<file path="config.mk">
export PLATFORM = ihp-sg13g2
export DESIGN_NAME = pc_sequencer
export DESIGN_NICKNAME = d
export VERILOG_FILES = /design/src/rtl/pc_seq_pkg.sv /design/src/rtl/pc_ret_stack.sv /design/src/rtl/pc_sequencer.sv
export SDC_FILE = /design/constraint.sdc
export NUM_CORES = 1
export LEC_CHECK = 0
export BUFFER_PORTS_ARGS = -buffer_cell sg13g2_buf_2
export CORE_MARGIN = 17
export CORE_UTILIZATION = 60
export CTS_CLUSTER_DIAMETER = 80
export DETAILED_ROUTE_END_ITERATION = 12
export PLACE_DENSITY = 0.89
export SETUP_SLACK_MARGIN = 0.2
export SLEW_MARGIN = 40
export SYNTH_ARGS = -nofsm -noshare
export SYNTH_HDL_FRONTEND = slang
export SYNTH_SLANG_ARGS = --single-unit
</file>
<file path="constraint.sdc">
create_clock -name clk -period 2.5 [get_ports clk]
set_clock_uncertainty 0.2 [all_clocks]
set_input_delay 0.375 -clock clk [delete_from_list [all_inputs] [get_ports clk]]
set_output_delay 0.375 -clock clk [all_outputs]
set_load 0.02 [all_outputs]
</file>
<file path="src/rtl/pc_seq_pkg.sv">
// Shared types for the program-counter sequencer: instruction classes,
// sequencer states and default widths.
package pc_seq_pkg;

  localparam int PC_W_DEFAULT     = 10;
  localparam int RS_DEPTH_DEFAULT = 4;

  typedef enum logic [3:0] {
    OP_SEQ  = 4'd0,
    OP_BIZR = 4'd1,
    OP_BNZR = 4'd2,
    OP_JIZR = 4'd3,
    OP_JNZR = 4'd4,
    OP_JSR  = 4'd5,
    OP_RET  = 4'd6,
    OP_LJ0  = 4'd7,
    OP_LJ1  = 4'd8,
    OP_LJ2  = 4'd9,
    OP_LJ3  = 4'd10,
    OP_HALT = 4'd11
  } op_class_t;

  typedef enum logic [2:0] {
    ST_IDLE  = 3'd0,
    ST_START = 3'd1,
    ST_RUN   = 3'd2,
    ST_DONE  = 3'd3,
    ST_FAULT = 3'd4
  } state_t;

endpackage

</file>
<file path="src/rtl/pc_ret_stack.sv">
// Return-address stack: push/pop with full/empty flags and a combinational
// top-of-stack view (0 when empty). Clear resets only the pointer.
module pc_ret_stack
  import pc_seq_pkg::*;
#(
  parameter int DEPTH = RS_DEPTH_DEFAULT,
  parameter int W     = PC_W_DEFAULT
) (
  input  logic         i_clk,
  input  logic         i_rst,
  input  logic         i_clr,
  input  logic         i_push,
  input  logic         i_pop,
  input  logic [W-1:0] i_din,
  output logic [W-1:0] o_top,
  output logic         o_full,
  output logic         o_empty
);

  localparam int SPW = $clog2(DEPTH + 1);
  localparam int AW  = $clog2(DEPTH);

  logic [W-1:0]   r_mem [DEPTH];
  logic [SPW-1:0] r_sp;
  logic [AW-1:0]  w_wr_idx;
  logic [AW-1:0]  w_rd_idx;

  assign w_wr_idx = AW'(r_sp);
  assign w_rd_idx = AW'(r_sp - SPW'(1));
  assign o_full   = (r_sp == SPW'(DEPTH));
  assign o_empty  = (r_sp == {SPW{1'b0}});
  assign o_top    = o_empty ? {W{1'b0}} : r_mem[w_rd_idx];

  // Stack pointer and entries; entries survive a clear so they stay readable for debug.
  always_ff @(posedge i_clk or posedge i_rst) begin
    if (i_rst) begin
      r_sp <= {SPW{1'b0}};
      for (int i = 0; i < DEPTH; i++) begin
        r_mem[i] <= {W{1'b0}};
      end
    end else if (i_clr) begin
      r_sp <= {SPW{1'b0}};
    end else if (i_push && !o_full) begin
      r_mem[w_wr_idx] <= i_din;
      r_sp            <= r_sp + SPW'(1);
    end else if (i_pop && !o_empty) begin
      r_sp <= r_sp - SPW'(1);
    end else begin
      r_sp <= r_sp;
    end
  end

endmodule

</file>
<file path="src/rtl/pc_sequencer.sv">
// Control sequencer for program_counter: run/halt/fault lifecycle, branch/jump
// decode and call/return link. Optional retired-op counter: PC_SEQ_INSTR_COUNT_EN.
module pc_sequencer
  import pc_seq_pkg::*;
#(
  parameter int RS_DEPTH = RS_DEPTH_DEFAULT,
  parameter int PC_W     = PC_W_DEFAULT
) (
  input  logic            clk,
  input  logic            reset,
  input  logic            go,
  input  logic [3:0]      op_class,
  input  logic            zero,
  input  logic [PC_W-1:0] rp,
  output logic            start,
  output logic            branch,
  output logic            bizr,
  output logic            bnzr,
  output logic            jizr,
  output logic            jnzr,
  output logic            jump2sub,
  output logic            retFsub,
  output logic            lj0,
  output logic            lj1,
  output logic            lj2,
  output logic            lj3,
  output logic [PC_W-1:0] rl,
  output logic            busy,
  output logic            done,
  output logic            fault,
  output logic [15:0]     instr_count
);

  state_t          r_state;
  state_t          w_state_nxt;
  logic            w_push;
  logic            w_pop;
  logic            w_clr;
  logic            w_retire;
  logic            w_full;
  logic            w_empty;
  logic [PC_W-1:0] w_link;

  assign w_link = rp + PC_W'(1);

  pc_ret_stack #(.DEPTH(RS_DEPTH), .W(PC_W)) u_stack (
    .i_clk   (clk),
    .i_rst   (reset),
    .i_clr   (w_clr),
    .i_push  (w_push),
    .i_pop   (w_pop),
    .i_din   (w_link),
    .o_top   (rl),
    .o_full  (w_full),
    .o_empty (w_empty)
  );

  // State register.
  always_ff @(posedge clk or posedge reset) begin
    if (reset) begin
      r_state <= ST_IDLE;
    end else begin
      r_state <= w_state_nxt;
    end
  end

  // Next state and control decode; RUN outputs follow op_class/zero/sp in the same cycle.
  always_comb begin
    start       = 1'b0;
    branch      = 1'b0;
    bizr        = 1'b0;
    bnzr        = 1'b0;
    jizr        = 1'b0;
    jnzr        = 1'b0;
    jump2sub    = 1'b0;
    retFsub     = 1'b0;
    lj0         = 1'b0;
    lj1         = 1'b0;
    lj2         = 1'b0;
    lj3         = 1'b0;
    w_push      = 1'b0;
    w_pop       = 1'b0;
    w_clr       = 1'b0;
    w_retire    = 1'b0;
    w_state_nxt = r_state;
    case (r_state)
      ST_IDLE, ST_DONE, ST_FAULT: begin
        if (go) begin
          w_clr       = 1'b1;
          w_state_nxt = ST_START;
        end else begin
          w_state_nxt = r_state;
        end
      end
      ST_START: begin
        start       = 1'b1;
        w_state_nxt = ST_RUN;
      end
      ST_RUN: begin
        w_retire = 1'b1;
        case (op_class)
          OP_SEQ:  w_retire = 1'b1;
          OP_BIZR: begin branch = zero;  bizr = zero;  end
          OP_JIZR: begin branch = zero;  jizr = zero;  end
          OP_BNZR: begin branch = !zero; bnzr = !zero; end
          OP_JNZR: begin branch = !zero; jnzr = !zero; end
          OP_LJ0:  lj0 = 1'b1;
          OP_LJ1:  lj1 = 1'b1;
          OP_LJ2:  lj2 = 1'b1;
          OP_LJ3:  lj3 = 1'b1;
          OP_JSR: begin
            if (!w_full) begin
              jump2sub = 1'b1;
              w_push   = 1'b1;
            end else begin
              w_retire    = 1'b0;
              w_state_nxt = ST_FAULT;
            end
          end
          OP_RET: begin
            if (!w_empty) begin
              retFsub = 1'b1;
              w_pop   = 1'b1;
            end else begin
              w_retire    = 1'b0;
              w_state_nxt = ST_FAULT;
            end
          end
          OP_HALT: w_state_nxt = ST_DONE;
          default: begin
            w_retire    = 1'b0;
            w_state_nxt = ST_FAULT;
          end
        endcase
      end
      default: w_state_nxt = ST_IDLE;
    endcase
  end

  assign busy  = (r_state == ST_START) || (r_state == ST_RUN);
  assign done  = (r_state == ST_DONE);
  assign fault = (r_state == ST_FAULT);

`ifdef PC_SEQ_INSTR_COUNT_EN
  logic [15:0] r_instr_count;

  // Retired-op counter: zeroed on launch, saturating.
  always_ff @(posedge clk or posedge reset) begin
    if (reset) begin
      r_instr_count <= 16'h0000;
    end else if (w_clr) begin
      r_instr_count <= 16'h0000;
    end else if (w_retire && (r_instr_count != 16'hFFFF)) begin
      r_instr_count <= r_instr_count + 16'h0001;
    end else begin
      r_instr_count <= r_instr_count;
    end
  end

  assign instr_count = r_instr_count;
`else
  logic w_unused_retire;

  assign w_unused_retire = w_retire;
  assign instr_count     = 16'h0000;
`endif

endmodule

</file>
* Word level (Yosys, flattened, before mapping)
Cells that the tools add are included.
** Storage, ports and cells
- Register bits after elaboration :: 46
- Bits of input ports :: 18
- Word-level logic and storage cells :: 94
** Operators by class
- $add $sub $neg :: 3
- $lt $le $gt $ge :: 3
- Equality and inequality tests :: 20
- Multiplexer cells :: 42
- Bitwise logic cells :: 3
- Reduce and logical (&&, ||, !) cells :: 17
** Operators by type and width (count)
- bitwise mux 40 bit :: 1
- two-way mux 10 bit :: 4
- two-way mux 1 bit :: 26
- binary-select mux 10 bit (select 2 bit) :: 1
- demux 10 bit (select 2 bit) :: 1
- two-way mux 3 bit :: 6
- equality test 4 x 3 -> 1 bit, second input constant :: 4
- equality test 4 bit, second input constant :: 4
- case mux 3 bit (4 select lines) :: 1
- adder 10 x 1 -> 10 bit, second input constant :: 1
- case mux 3 bit (3 select lines) :: 1
- OR reduction 9 bit :: 1
- equality test 4 x 2 -> 1 bit, second input constant :: 2
- equality test 3 x 2 -> 1 bit, second input constant :: 2
- equality test 3 bit, second input constant :: 2
- greater-or-equal comparator 3 bit, second input constant :: 2
- zero test 3 bit :: 2
- inequality test 3 x 2 -> 1 bit, second input constant :: 2
- inverter 2 -> 3 bit :: 2
- equality test 4 x 1 -> 1 bit, second input constant :: 1
- zero test 4 bit :: 1
- inequality test 2 bit, second input constant :: 2
- AND reduction 4 bit :: 1
- OR reduction 2 bit :: 2
- 12 further kinds :: 16

* Logic depth before layout (Yosys ltp)
Gate-level depths: netlist of the first run.
- Word-level depth :: 8
- Mapped depth :: 7
- Mapped depth without buffers :: 5

* Cells and area by module
Synthesis of the first run repeated with hierarchy kept, for this count alone.
** Second synthesis, totals
- Cells, all modules :: 229
- Area total of the unflattened synthesis :: 4648.5 um2
** By module, submodules not included
- pc_ret_stack :: instances 1, cells each 139, area an instance 3710.4 um2, seq. area each 2106.5 um2
- pc_sequencer :: instances 1, cells each 90, area an instance 938.0 um2, seq. area each 147.0 um2

* Worst setup path before layout of the first run
Ideal clock, no wire load.
- Path kind :: input -> output
- From :: in op_class[0]
- To :: out retFsub
- Arrival time :: 999 ps
- Path slack :: 926 ps
- Stages :: 5
- Buffers on the path :: 1
- Cell sequence :: buf_16 > nand2b_2 > a22oi_1 > nand3_1 > nor2_1
** On the way
- Cells in the longest elaborated chain, start to end :: 3
** Ends and longest elaborated chain
- from (decl) :: RTL line pc_sequencer.sv:12 : input logic [3:0] op_class,
- equality test 4 x 3 -> 1 bit :: RTL line pc_sequencer.sv:101 : case (op_class)
- two-way mux 1 bit :: RTL line pc_sequencer.sv:101
- two-way mux 1 bit :: RTL line pc_sequencer.sv:86 : case (r_state)
- to (decl) :: RTL line pc_sequencer.sv:22 : output logic retFsub,
Every way passes these cells.

* Worst setup path after layout of the first run
- From :: reg u_stack.r_sp[1]
- To :: out rl[4]
** On the way
- Cells in the longest elaborated chain, start to end :: 6
** Ends and longest elaborated chain
- from (decl) :: RTL line pc_ret_stack.sv:24 : logic [SPW-1:0] r_sp;
- from (signal assigned) :: RTL line pc_ret_stack.sv:37 : r_sp <= {SPW{1'b0}};
- from (signal assigned) :: RTL line pc_ret_stack.sv:42 : r_sp <= {SPW{1'b0}};
- from (signal assigned) :: RTL line pc_ret_stack.sv:45 : r_sp <= r_sp + SPW'(1);
- subtractor 3 x 1 -> 3 bit :: RTL line pc_ret_stack.sv:29 : assign w_rd_idx = AW'(r_sp - SPW'(1));
- inverter 2 -> 3 bit (implied by the code) :: RTL line pc_ret_stack.sv:32 : assign o_top = o_empty ? {W{1'b0}} : r_mem[w_rd_idx];
- binary-select mux 10 bit (select 2 bit) :: RTL line pc_ret_stack.sv:32
- two-way mux 10 bit (implied by the code) (2 in a row) :: RTL line pc_ret_stack.sv:32
- two-way mux 10 bit * :: RTL line pc_ret_stack.sv:32
- to (decl) :: RTL line pc_sequencer.sv:27 : output logic [PC_W-1:0] rl,
Every way passes the cells marked *; elsewhere a longest branch is shown, timed or not. The select of a mux whose other input is x is not followed.

==> qor.yml, run 1 <==
global_route:
  grt_pass1_vias: 2186
  grt_first_pass_wirelength_um: 13500
  track_usage_pct: 8.20
  grt_max_degree: 9
  grt_overflow: 0
  antenna_found_initial: 0
sta:
  final_hold_viol_count: 0
  maxSlewHeadroom_pct: 82.1
  fin_setup_tns_ps: 0
  worst_pin_slew_ps: 450
  clock.fmax_mhz: 519
  final.setup.worst_slack_ps: 574
  rsz0062_at_grt: "no"
  period_needed_ps: 1930
  slew_violations: 0
  drv_fanout: 0
  finalSetupViolCount: 0
  min_period_over_period_pct: 77.0
setup_path:
  path_class: "reg2out"
  r2r_start: "r_state[2]"
  cp_max_fo: 8
  crit_path_start_kind: "register"
  critPathCaptureType: "output pin"
  cp.arrival_ps: 1350
  reg2reg_slack_ps: 900
  crit_required_ps: 1920
  r2r_end: "u_stack.r_mem[21]"
  reg2regPathDepth: 6
cells_and_area:
  finish.utilization_pct: 71.0
  layout-drive-gt1-share_pct: 16.5
  multi_input_area_um2: 2010
  regArea_um2: 2250
  fin_cells: 363
  syn2layout_area_growth_pct: 10.8
  fin_area_um2: 5180
  n_antenna_cell: 0
  n_fill_cell: 341
  final_nets: 381
placed_design:
  port_buffers: 42
  dp.cells: 352
  gp_congestion: 0.494
  place_area_um2: 5040
  hpwl_um: 6720
  place_worst_setup_slack_ps: 603
run_status:
  status: "complete, no violations"
floorplan:
  core_area_um2: 7300
  io_pins: 59
  chipWidth_um: 122
  tapCellCount: 0
  dieArea_um2: 15000
  die_y_um: 122
  rows: 22
  start_util_pct: 64.1
routing:
  routed-via-count: 2251
  dr.first_iter.drc_count: 211
  drcViolationCount: 0
  via_per_inst: 6.20
  wl_per_cell_um: 23.6
  detail-route-antenna-nets: 0
  first_pass_iters: 4
  wirelength_um: 8560
cts:
  cts_resized: 0
  cts.clk_slew.worst_paths_ps: 40
  cts.sink_count: 46
  post-cts-setup-buffers: 0
  htree_levels: 3
  cts-root-buf: "buf_4"
  clkLatencyLatePin_ps: 220
  clock_path_buffers: 2
  cts_tree: "done"
  cts_buffers: 9
  hold_buffers: 0
yosys:
  synth_cells: 299
  synth-warning-count: 1
  synth_area_um2: 4680
  synth_cell_type_count: 36
  postSynthAreaPerCell_um2: 15.6
  ys.flop_type: "dfrbpq_1"
  seq_area_frac_synth_pct: 48.2
  ys_ff_latch: 46
pwr:
  combPwrFrac_pct: 20.9
  swShare_pct: 23.4
  powerDensity_nw_per_um2: 373
  p_clk_share_pct: 14.8
  p_int_mw: 1.48
  p_sw_mw: 0.452
  seq_power_share_pct: 64.3
  p_leak_nw: 159
  ir_drop_v: 0.00460
hold_path:
  hold_class: "reg2reg"
  whs_path_depth: 2
  min_from: "u_stack.r_mem[33]"
  holdPathEnd: "u_stack.r_mem[33]"
flow_run:
  cap_violations: 0
-- Yosys cell counts, types with 3 or more instances --
master / n / area share (%)
nand3_1: 6 / 1.2
xor2_1: 6 / 1.9
nand2b_1: 11 / 2.1
buf_1: 24 / 3.7
nor4_1: 5 / 1.2
nor2_1: 41 / 6.4
buf_2: 5 / 0.97
a21oi_1: 43 / 8.3
xnor2_1: 6 / 1.9
a221oi_1: 10 / 3.1
buf_4: 3 / 0.93
nor3_1: 6 / 1.2
dfrbpq_1: 46 / 48
o21ai_1: 26 / 5.0
a21o_1: 3 / 0.81
nand2_1: 19 / 2.9
inv_1: 10 / 1.2
nor2b_1: 3 / 0.58
nand2b_2: 3 / 0.93
-- stage by stage --
step                      hold WS, ps  power, mW
after floorplan                  63.7       1.53
after global placement           73.1       1.64
after detailed placement         79.8       1.66
after CTS                        92.2       1.94
after global routing              102       2.02
final                            89.1       1.93
-- area by class of cell --
cell class | count | area share (%)
sequential | 46 | 43.5
clock buffer | 9 | 2.52
multi-input combinational | 207 | 38.7
timing repair buffer | 73 | 11.8
tie | 16 | 2.24
clock inverter | 2 | 0.210
inverter | 10 | 1.05
-- critical path, stage by stage, from the launching register on --
cell	delay, ps
dfrbpq_1	260
buf_1	190
buf_1	170
buf_1	180
nand2b_1	80
o21ai_1	50
a21oi_1	90
buf_2	110
-- routing by layer --
metal / GRT usage, % / wire (µm)
Metal2: 21.6 / 4600
Metal3: 12.2 / 3600
Metal5: 0 / 31
Metal4: 0.0960 / 328
-- power by group through the flow --
stage / Sequential (mW) / Combinational (mW) / Clock, mW
5_1_grt: 1.25 / 0.450 / 0.322
4_1_cts: 1.24 / 0.406 / 0.291
6_report: 1.24 / 0.404 / 0.286
2_1_floorplan: 1.24 / 0.299 / 0
3_3_place_gp: 1.25 / 0.388 / 0
3_5_place_dp: 1.25 / 0.404 / 0
-- state kept, by name, indices dropped and copies added, names as in the netlist --
| signal | flops |
|---|---|
| r_state | 3 |
| u_stack.r_mem | 40 |
| u_stack.r_sp | 3 |
-- cells in the final DEF, fill, tap and decap left out, drive strengths merged, types with 6 or more instances in the layout --
cell    synthesis  routed
buf            35      82
dfrbpq         46      46
a21oi          43      43
nor2           42      42
o21ai          26      26
nand2          19      19
tielo           1      16
nand2b         14      14
inv            10      12
a221oi         10      10
nor3            7       7
nand3           6       6
xnor2           6       6
xor2            6       6
nor4            6       6
-- worst max-delay path by stage --
stage | from | end | depth (start not counted)
floorplan | reset | r_state[0] | 1
global placement | op_class[0] | u_stack.r_mem[35] | 7
detailed placement | op_class[0] | u_stack.r_mem[21] | 8
CTS | u_stack.r_sp[1] | rl[1] | 6
global route | u_stack.r_sp[1] | rl[6] | 6
finish | u_stack.r_sp[1] | rl[4] | 7
-- logic make-up after synthesis --
group	count (synthesis)	share of synthesized area [%]
simple gates	109	20.5
compound gates	83	17.5
flops	46	48.2
buf+inv	45	8.76
xor+xnor	12	3.72
mux	3	1.20
other cells	1	0.155
Power figures use the tool's default switching activity.
==> inputs of run 2 (changes only) <==
--- a/config.mk
+++ b/config.mk
@@ -7,10 +7,10 @@
 export LEC_CHECK = 0
 export BUFFER_PORTS_ARGS = -buffer_cell sg13g2_buf_2
 export CORE_MARGIN = 17
-export CORE_UTILIZATION = 60
+export CORE_UTILIZATION = 50
 export CTS_CLUSTER_DIAMETER = 80
 export DETAILED_ROUTE_END_ITERATION = 12
-export PLACE_DENSITY = 0.89
+export PLACE_DENSITY = 0.79
 export SETUP_SLACK_MARGIN = 0.2
 export SLEW_MARGIN = 40
 export SYNTH_ARGS = -nofsm -noshare
==> constraint.sdc (replaced) <==
create_clock -name clk -period 1.65 [get_ports clk]
set_clock_uncertainty 0.2 [all_clocks]
set_input_delay 0.2475 -clock clk [delete_from_list [all_inputs] [get_ports clk]]
set_output_delay 0.2475 -clock clk [all_outputs]
set_load 0.02 [all_outputs]
==> run 2 against run 1 <==
Effect of this change:
- register-to-register slack lost 620 ps
- global-route usage fell by 0.92 points
- final area rose by 8.0%
- core utilization is 9.3 points lower
- total power grew 58%
- sequential share of layout area shrank 3.1 points
==> qor.yml, run 2 (synthesis results as in run 1) <==
setup_path:
  max_stage_delay_ps: 220  # -40 ps
  crit_path_start_kind: "register"
  critPathSlowestCell: "dfrbpq_2"
  path_common_cell: "buf_8"
  reg2reg_slack_ps: 280  # -620 ps
  path_class: "reg2out"
  cp_max_fo: 4  # -4
  critPathCaptureType: "output pin"
  cp.arrival_ps: 1010  # -340 ps
  crit_required_ps: 1200  # -720 ps
  r2r_start: "u_stack.r_sp[1]"
  r2r_end: "u_stack.r_mem[10]"
  worstPathCellList: "buf_8 -> nor2b_2 -> buf_8 -> a221oi_1 -> a21oi_1 -> buf_2"
  reg2regPathDepth: 8  # +2
sta:
  final_hold_viol_count: 0  # unchanged
  clock.fmax_mhz: 684
  fin_setup_tns_ps: 0  # unchanged
  period_needed_ps: 1460
  slew_violations: 0  # unchanged
  finalSetupViolCount: 0  # unchanged
  worst_pin_slew_ps: 245  # -205 ps
  rsz0062_at_grt: "yes"
  min_period_over_period_pct: 88.6
  drv_fanout: 0  # unchanged
  maxSlewHeadroom_pct: 90.2  # +8.2 points
placed_design:
  dp.cells: 355  # +0.85%
  port_buffers: 42  # unchanged
  gp_congestion: 0.535  # +8.3%
  hpwl_um: 6810  # +1.2%
cts:
  cts.sink_count: 46  # unchanged
  cts_tree: "done"
  cts.clk_slew.worst_paths_ps: 50  # about the same
  cts_buffers: 9  # unchanged
  htree_levels: 3  # unchanged
  cts-root-buf: "buf_4"
  clkLatencyLatePin_ps: 230  # about the same
  clock_path_buffers: 2  # unchanged
cells_and_area:
  final_cell_mix: "buf_2 (54), a21oi_1 (42), dfrbpq_1 (41)"
  largestRegisters: "u_stack.r_mem (40), r_state (3), u_stack.r_sp (3)"
  final_common_cell: "buf_2"
  multi_input_area_um2: 2100  # +4.5%
  syn2layout_area_growth_pct: 19.6
  regArea_um2: 2260  # +0.40%
  fin_cells: 386  # +6.3%
  largest_reg_flops: 40  # unchanged
  layout-drive-gt1-share_pct: 26.4  # +9.9 points
  n_antenna_cell: 0  # unchanged
  final_nets: 404  # +6.0%
  n_fill_cell: 503  # +48%
  largest-register: "u_stack.r_mem"
global_route:
  grt_first_pass_wirelength_um: 14400  # +6.5%
  grt_max_degree: 9  # unchanged
  grt_pass1_vias: 2289  # +4.7%
  antenna_found_initial: 0  # unchanged
  grt_overflow: 0  # unchanged
  track_usage_pct: 7.28  # -0.92 points
routing:
  wl_per_cell_um: 24.0  # +1.8%
  detail-route-antenna-nets: 0  # unchanged
  wirelength_um: 9260  # +8.3%
  via_per_inst: 6.00  # -3.2%
  dr_wl_metal3_um: 3890  # +8.1%
  routedLengthmetal2_um: 5140  # +12%
  drcViolationCount: 0  # unchanged
  wl_metal4_um: 228  # -30%
  first_pass_iters: 5  # +1
  dr.first_iter.drc_count: 182  # -14%
  routed-via-count: 2316  # +2.9%
pwr:
  p_int_mw: 2.32  # +57%
  swShare_pct: 24.2  # +0.80 points
  powerDensity_nw_per_um2: 546  # +47%
  seq_power_share_pct: 61.4  # -2.9 points
  p_leak_nw: 242  # +52%
  combPwrFrac_pct: 24.0  # +3.1 points
  p_sw_mw: 0.739  # +64%
  p_clk_share_pct: 14.6  # -0.2 points
  ir_drop_v: 0.00339  # -26%
floorplan:
  tapCellCount: 0  # unchanged
  start_util_pct: 51.6  # -12 points
  dieArea_um2: 17100  # +14%
  chipWidth_um: 131  # +6.9%
  rows: 25  # +14%
  die_y_um: 131  # +6.9%
  core_area_um2: 9070  # +24%
  io_pins: 59  # unchanged
hold_path:
  min_from: "rp[0]"
  whs_path_depth: 2  # unchanged
  hold_class: "in2reg"
  holdPathEnd: "u_stack.r_mem[20]"
run_status:
  status: "complete, no violations"
flow_run:
  cap_violations: 0  # unchanged
==> run 2: worst max-delay path: cells and delay by family, from the launching register on <==
| kind | cells | cell delay [ps] |
|---|---|---|
| buffers and inverters | 3 | 310 |
| and+or+nand+nor | 1 | 90 |
| AOI/OAI and AO/OA | 2 | 160 |
| DFF | 1 | 220 |
==> run 2: stage by stage <==
stage | power [mW] | instance area (µm²) | worst slack (ps) | util (%) | hold slack [ps]
3_3_place_gp | 2.49 | 5090 | 137 | 56.1 | 74.5
6_report | 3.06 | 5600 | 189 | 61.7 | 32.6
3_5_place_dp | 2.51 | 5090 | 33.9 | 56.1 | 80.6
2_1_floorplan | 2.32 | 4790 | 331 | - | 63.7
5_1_grt | 3.19 | 5600 | 107 | 61.7 | 13.5
4_1_cts | 3.02 | 5460 | 160 | 60.2 | 16.1
==> run 2: layer usage <==
layer / share of wire (%) / global-route usage [%]
Metal5: 0 / 0
Metal3: 42 / 10.8
Metal4: 2.5 / 0
Metal2: 55 / 19.5
==> run 2: worst max-delay path by stage <==
stage,start,to,slack (ps),depth (start not counted)
floorplan,op_class[0],retFsub,330,5
global placement,op_class[1],u_stack.r_mem[37],140,6
detailed placement,op_class[1],u_stack.r_mem[29],30,7
CTS,u_stack.r_sp[1],rl[5],160,6
global route,u_stack.r_sp[1],rl[3],110,6
finish,u_stack.r_sp[1],rl[9],190,6
==> run 2: power by group through the flow <==
stage / registers, mW / clock network [mW] / logic [mW]
final: 1.88 / 0.445 / 0.734
after detailed placement: 1.90 / 0 / 0.612
after floorplan: 1.87 / 0 / 0.453
after global routing: 1.89 / 0.494 / 0.807
after CTS: 1.88 / 0.454 / 0.688
after global placement: 1.90 / 0 / 0.594
==> run 2: what timing repair did <==
action                     in CTS  in global routing
gates resized for setup        31                 14
setup buffers                  12                  8
setup endpoints to repair      26                 39
hold buffers                    0                  0
pin swaps                      13                 11
==> run 2: area by class of cell <==
cell class | instances | share of cell area (%)
Timing Repair Buffer | 96 | 16.5
Clock buffer | 9 | 2.33
Tie cell | 16 | 2.07
Multi-Input combinational cell | 207 | 37.5
Clock inverter | 2 | 0.194
Inverter | 10 | 1.00
Sequential cell | 46 | 40.4
==> inputs of run 3 (changes only) <==
--- a/config.mk
+++ b/config.mk
@@ -6,11 +6,12 @@
 export NUM_CORES = 1
 export LEC_CHECK = 0
 export BUFFER_PORTS_ARGS = -buffer_cell sg13g2_buf_2
+export CORE_ASPECT_RATIO = 1.4
 export CORE_MARGIN = 17
 export CORE_UTILIZATION = 50
 export CTS_CLUSTER_DIAMETER = 80
 export DETAILED_ROUTE_END_ITERATION = 12
-export PLACE_DENSITY = 0.79
+export PLACE_DENSITY = 0.84
 export SETUP_SLACK_MARGIN = 0.2
 export SLEW_MARGIN = 40
 export SYNTH_ARGS = -nofsm -noshare
==> run 3 against run 2 <==
Effect of this change:
- final cell count increased by 4.4%
- via count increased by 6.4%
- combinational power increased by 13%
- core utilization increased by 5.2 points
- final area increased by 6.4%
- critical path depth increased by 3
- flip-flop and latch count unchanged
- maximum frequency decreased by 5.1%
- count of clock-buffer cells in the layout unchanged
- clock power decreased by 0.9%
==> qor.yml, run 3 (synthesis results as in run 1) <==
run_status:
  status: "complete, no violations"
setup_path:
  reg2regPathDepth: 9  # +1
  path_class: "reg2reg"
  critPathCaptureType: "register"
  reg2reg_slack_ps: 110  # -170 ps
  startpoint: "r_state[0]"
  endpoint: "u_stack.r_mem[3]"
  crit_required_ps: 1560  # +360 ps
  cp_num_cells: 9  # +3
  crit_family: "simple AND/OR/NAND/NOR gates"
  cp_max_fo: 4  # unchanged
  path_buf_inv: 4  # +1
  crit_path_start_kind: "register"
  max_stage_delay_ps: 190  # -30 ps
  r2r_end: "u_stack.r_mem[3]"
  r2r_start: "r_state[0]"
  path_common_cell: "buf_1"
  critPathSlowestCell: "dfrbpq_2"
  cp.arrival_ps: 1450  # +440 ps
  worstPathCellList: "or2_1 -> buf_1 -> or3_1 -> buf_4 -> nor3_2 -> buf_2 -> buf_1 -> nor2_1 -> a21oi_1"
sta:
  clock.fmax_mhz: 649  # -5.1%
  fin_setup_tns_ps: 0  # unchanged
  min_period_over_period_pct: 93.4  # +4.8 points
  slew_violations: 0  # unchanged
  maxSlewHeadroom_pct: 91.3  # +1.1 points
  period_needed_ps: 1540  # +79.2 ps
  finalSetupViolCount: 0  # unchanged
  rsz0062_at_grt: "yes"
  drv_fanout: 0  # unchanged
  timing.hold.ws_ps: 33.2  # +0.594 ps
  worst_pin_slew_ps: 218  # -26.7 ps
  final_hold_viol_count: 0  # unchanged
cts:
  cts_buffers: 9  # unchanged
  cts.clk_slew.worst_paths_ps: 50  # about the same
  cts-root-buf: "buf_4"
  hold_buffers: 0  # unchanged
  cts.sink_count: 46  # unchanged
  clock_path_buffers: 2  # unchanged
  htree_levels: 3  # unchanged
  clkLatencyLatePin_ps: 230  # about the same
  cts_tree: "done"
floorplan:
  rows: 29  # +16%
  start_util_pct: 52.6  # +1.0 points
  core_area_um2: 8890  # -2.0%
  tapCellCount: 0  # unchanged
  io_pins: 59  # unchanged
  die_y_um: 148  # +14%
  chipWidth_um: 116  # -11%
  dieArea_um2: 17200  # +0.55%
routing:
  wirelength_um: 10200  # +10%
  routed-via-count: 2465  # +6.4%
  detail-route-antenna-nets: 0  # unchanged
  drcViolationCount: 0  # unchanged
  via_per_inst: 6.12  # +1.9%
  wl_per_cell_um: 25.3  # +5.6%
  dr.first_iter.drc_count: 197  # +8.2%
  first_pass_iters: 4  # -1
cells_and_area:
  final_nets: 421  # +4.2%
  syn2layout_area_growth_pct: 27.2
  largestRegisters: "u_stack.r_mem (40), r_state (3), u_stack.r_sp (3)"
  final_common_cell: "buf_2"
  final_cell_mix: "buf_2 (53), a21oi_1 (41), buf_1 (41)"
  largest-register: "u_stack.r_mem"
  largest_reg_flops: 40  # unchanged
  fin_area_um2: 5950  # +6.4%
  layout-drive-gt1-share_pct: 28.5  # +2.1 points
  n_antenna_cell: 0  # unchanged
pwr:
  p_sw_mw: 0.776  # +5.0%
  combPwrFrac_pct: 26.3  # +2.3 points
  ir_drop_v: 0.00463  # +37%
  p_leak_nw: 224  # -7.3%
  power_mw: 3.15  # +3.2%
  p_clk_share_pct: 14.0  # -0.6 points
  seq_power_share_pct: 59.8  # -1.6 points
  powerDensity_nw_per_um2: 530  # -3.0%
  p_int_mw: 2.38  # +2.6%
  swShare_pct: 24.6  # +0.43 points
global_route:
  track_usage_pct: 7.87  # +0.58 points
  antenna_found_initial: 0  # unchanged
  grt_overflow: 0  # unchanged
  grt_max_degree: 9  # unchanged
  grt_pass1_vias: 2399  # +4.8%
  grt_first_pass_wirelength_um: 15200  # +5.4%
placed_design:
  port_buffers: 42  # unchanged
  gp_congestion: 0.548  # +2.5%
  place_area_um2: 5110  # +0.53%
  hpwl_um: 7330  # +7.7%
flow_run:
  cap_violations: 0  # unchanged
hold_path:
  hold_class: "in2reg"
## run 3: changes by cell type in the layout (fill, tap and decap cells not counted), sizes merged
cell  before  now
buf      105  122
## run 3: metrics by stage
stage | setup slack, ps | utilization [%] | instances
after floorplan | 331 | - | 314
after CTS | 160 | 62.9 | 388
after global routing | 45.6 | 66.9 | 403
after global placement | 103 | 57.5 | 358
final | 110 | 66.9 | 403
after detailed placement | 73.5 | 57.5 | 358
## run 3: repair_timing
item                                    in CTS  in global routing
pin swaps                                   14                 22
setup buffers                               19                 15
endpoints found under the setup margin      27                 57
gates resized for setup                     34                 38
## run 3: worst min-delay path by stage
stage	from	end	slack, ps	cells after the start
floorplan	u_stack.r_mem[39]	u_stack.r_mem[39]	60	2
global placement	u_stack.r_mem[31]	u_stack.r_mem[31]	70	2
detailed placement	u_stack.r_mem[37]	u_stack.r_mem[37]	80	2
CTS	go	r_state[0]	20	2
global route	go	r_state[0]	-1	2
finish	go	r_state[0]	30	2
## run 3: power groups by stage
stage | registers [mW] | clock network (mW) | logic (mW)
finish | 1.88 | 0.441 | 0.828
global route | 1.90 | 0.490 | 0.905
CTS | 1.88 | 0.445 | 0.737
detailed placement | 1.90 | 0 | 0.631
global placement | 1.90 | 0 | 0.612
floorplan | 1.87 | 0 | 0.453
## run 3: cell type report
cell class,count,area (µm²)
clock inverter,2,10.9
inverter,10,56.2
timing repair buffer,113,1260
fill,441,2940
sequential,46,2260
tie,16,116
clock buffer,9,131
multi-input combinational,207,2120
## run 3: layer usage
| metal | track usage (%) | up-vias | wire [µm] |
|---|---|---|---|
| Metal5 | 0 | - | 0 |
| Metal4 | 0.424 | 0 | 561 |
| Metal1 | - | 1243 | - |
| Metal3 | 10.8 | 88 | 3940 |
| Metal2 | 21.9 | 1134 | 5710 |
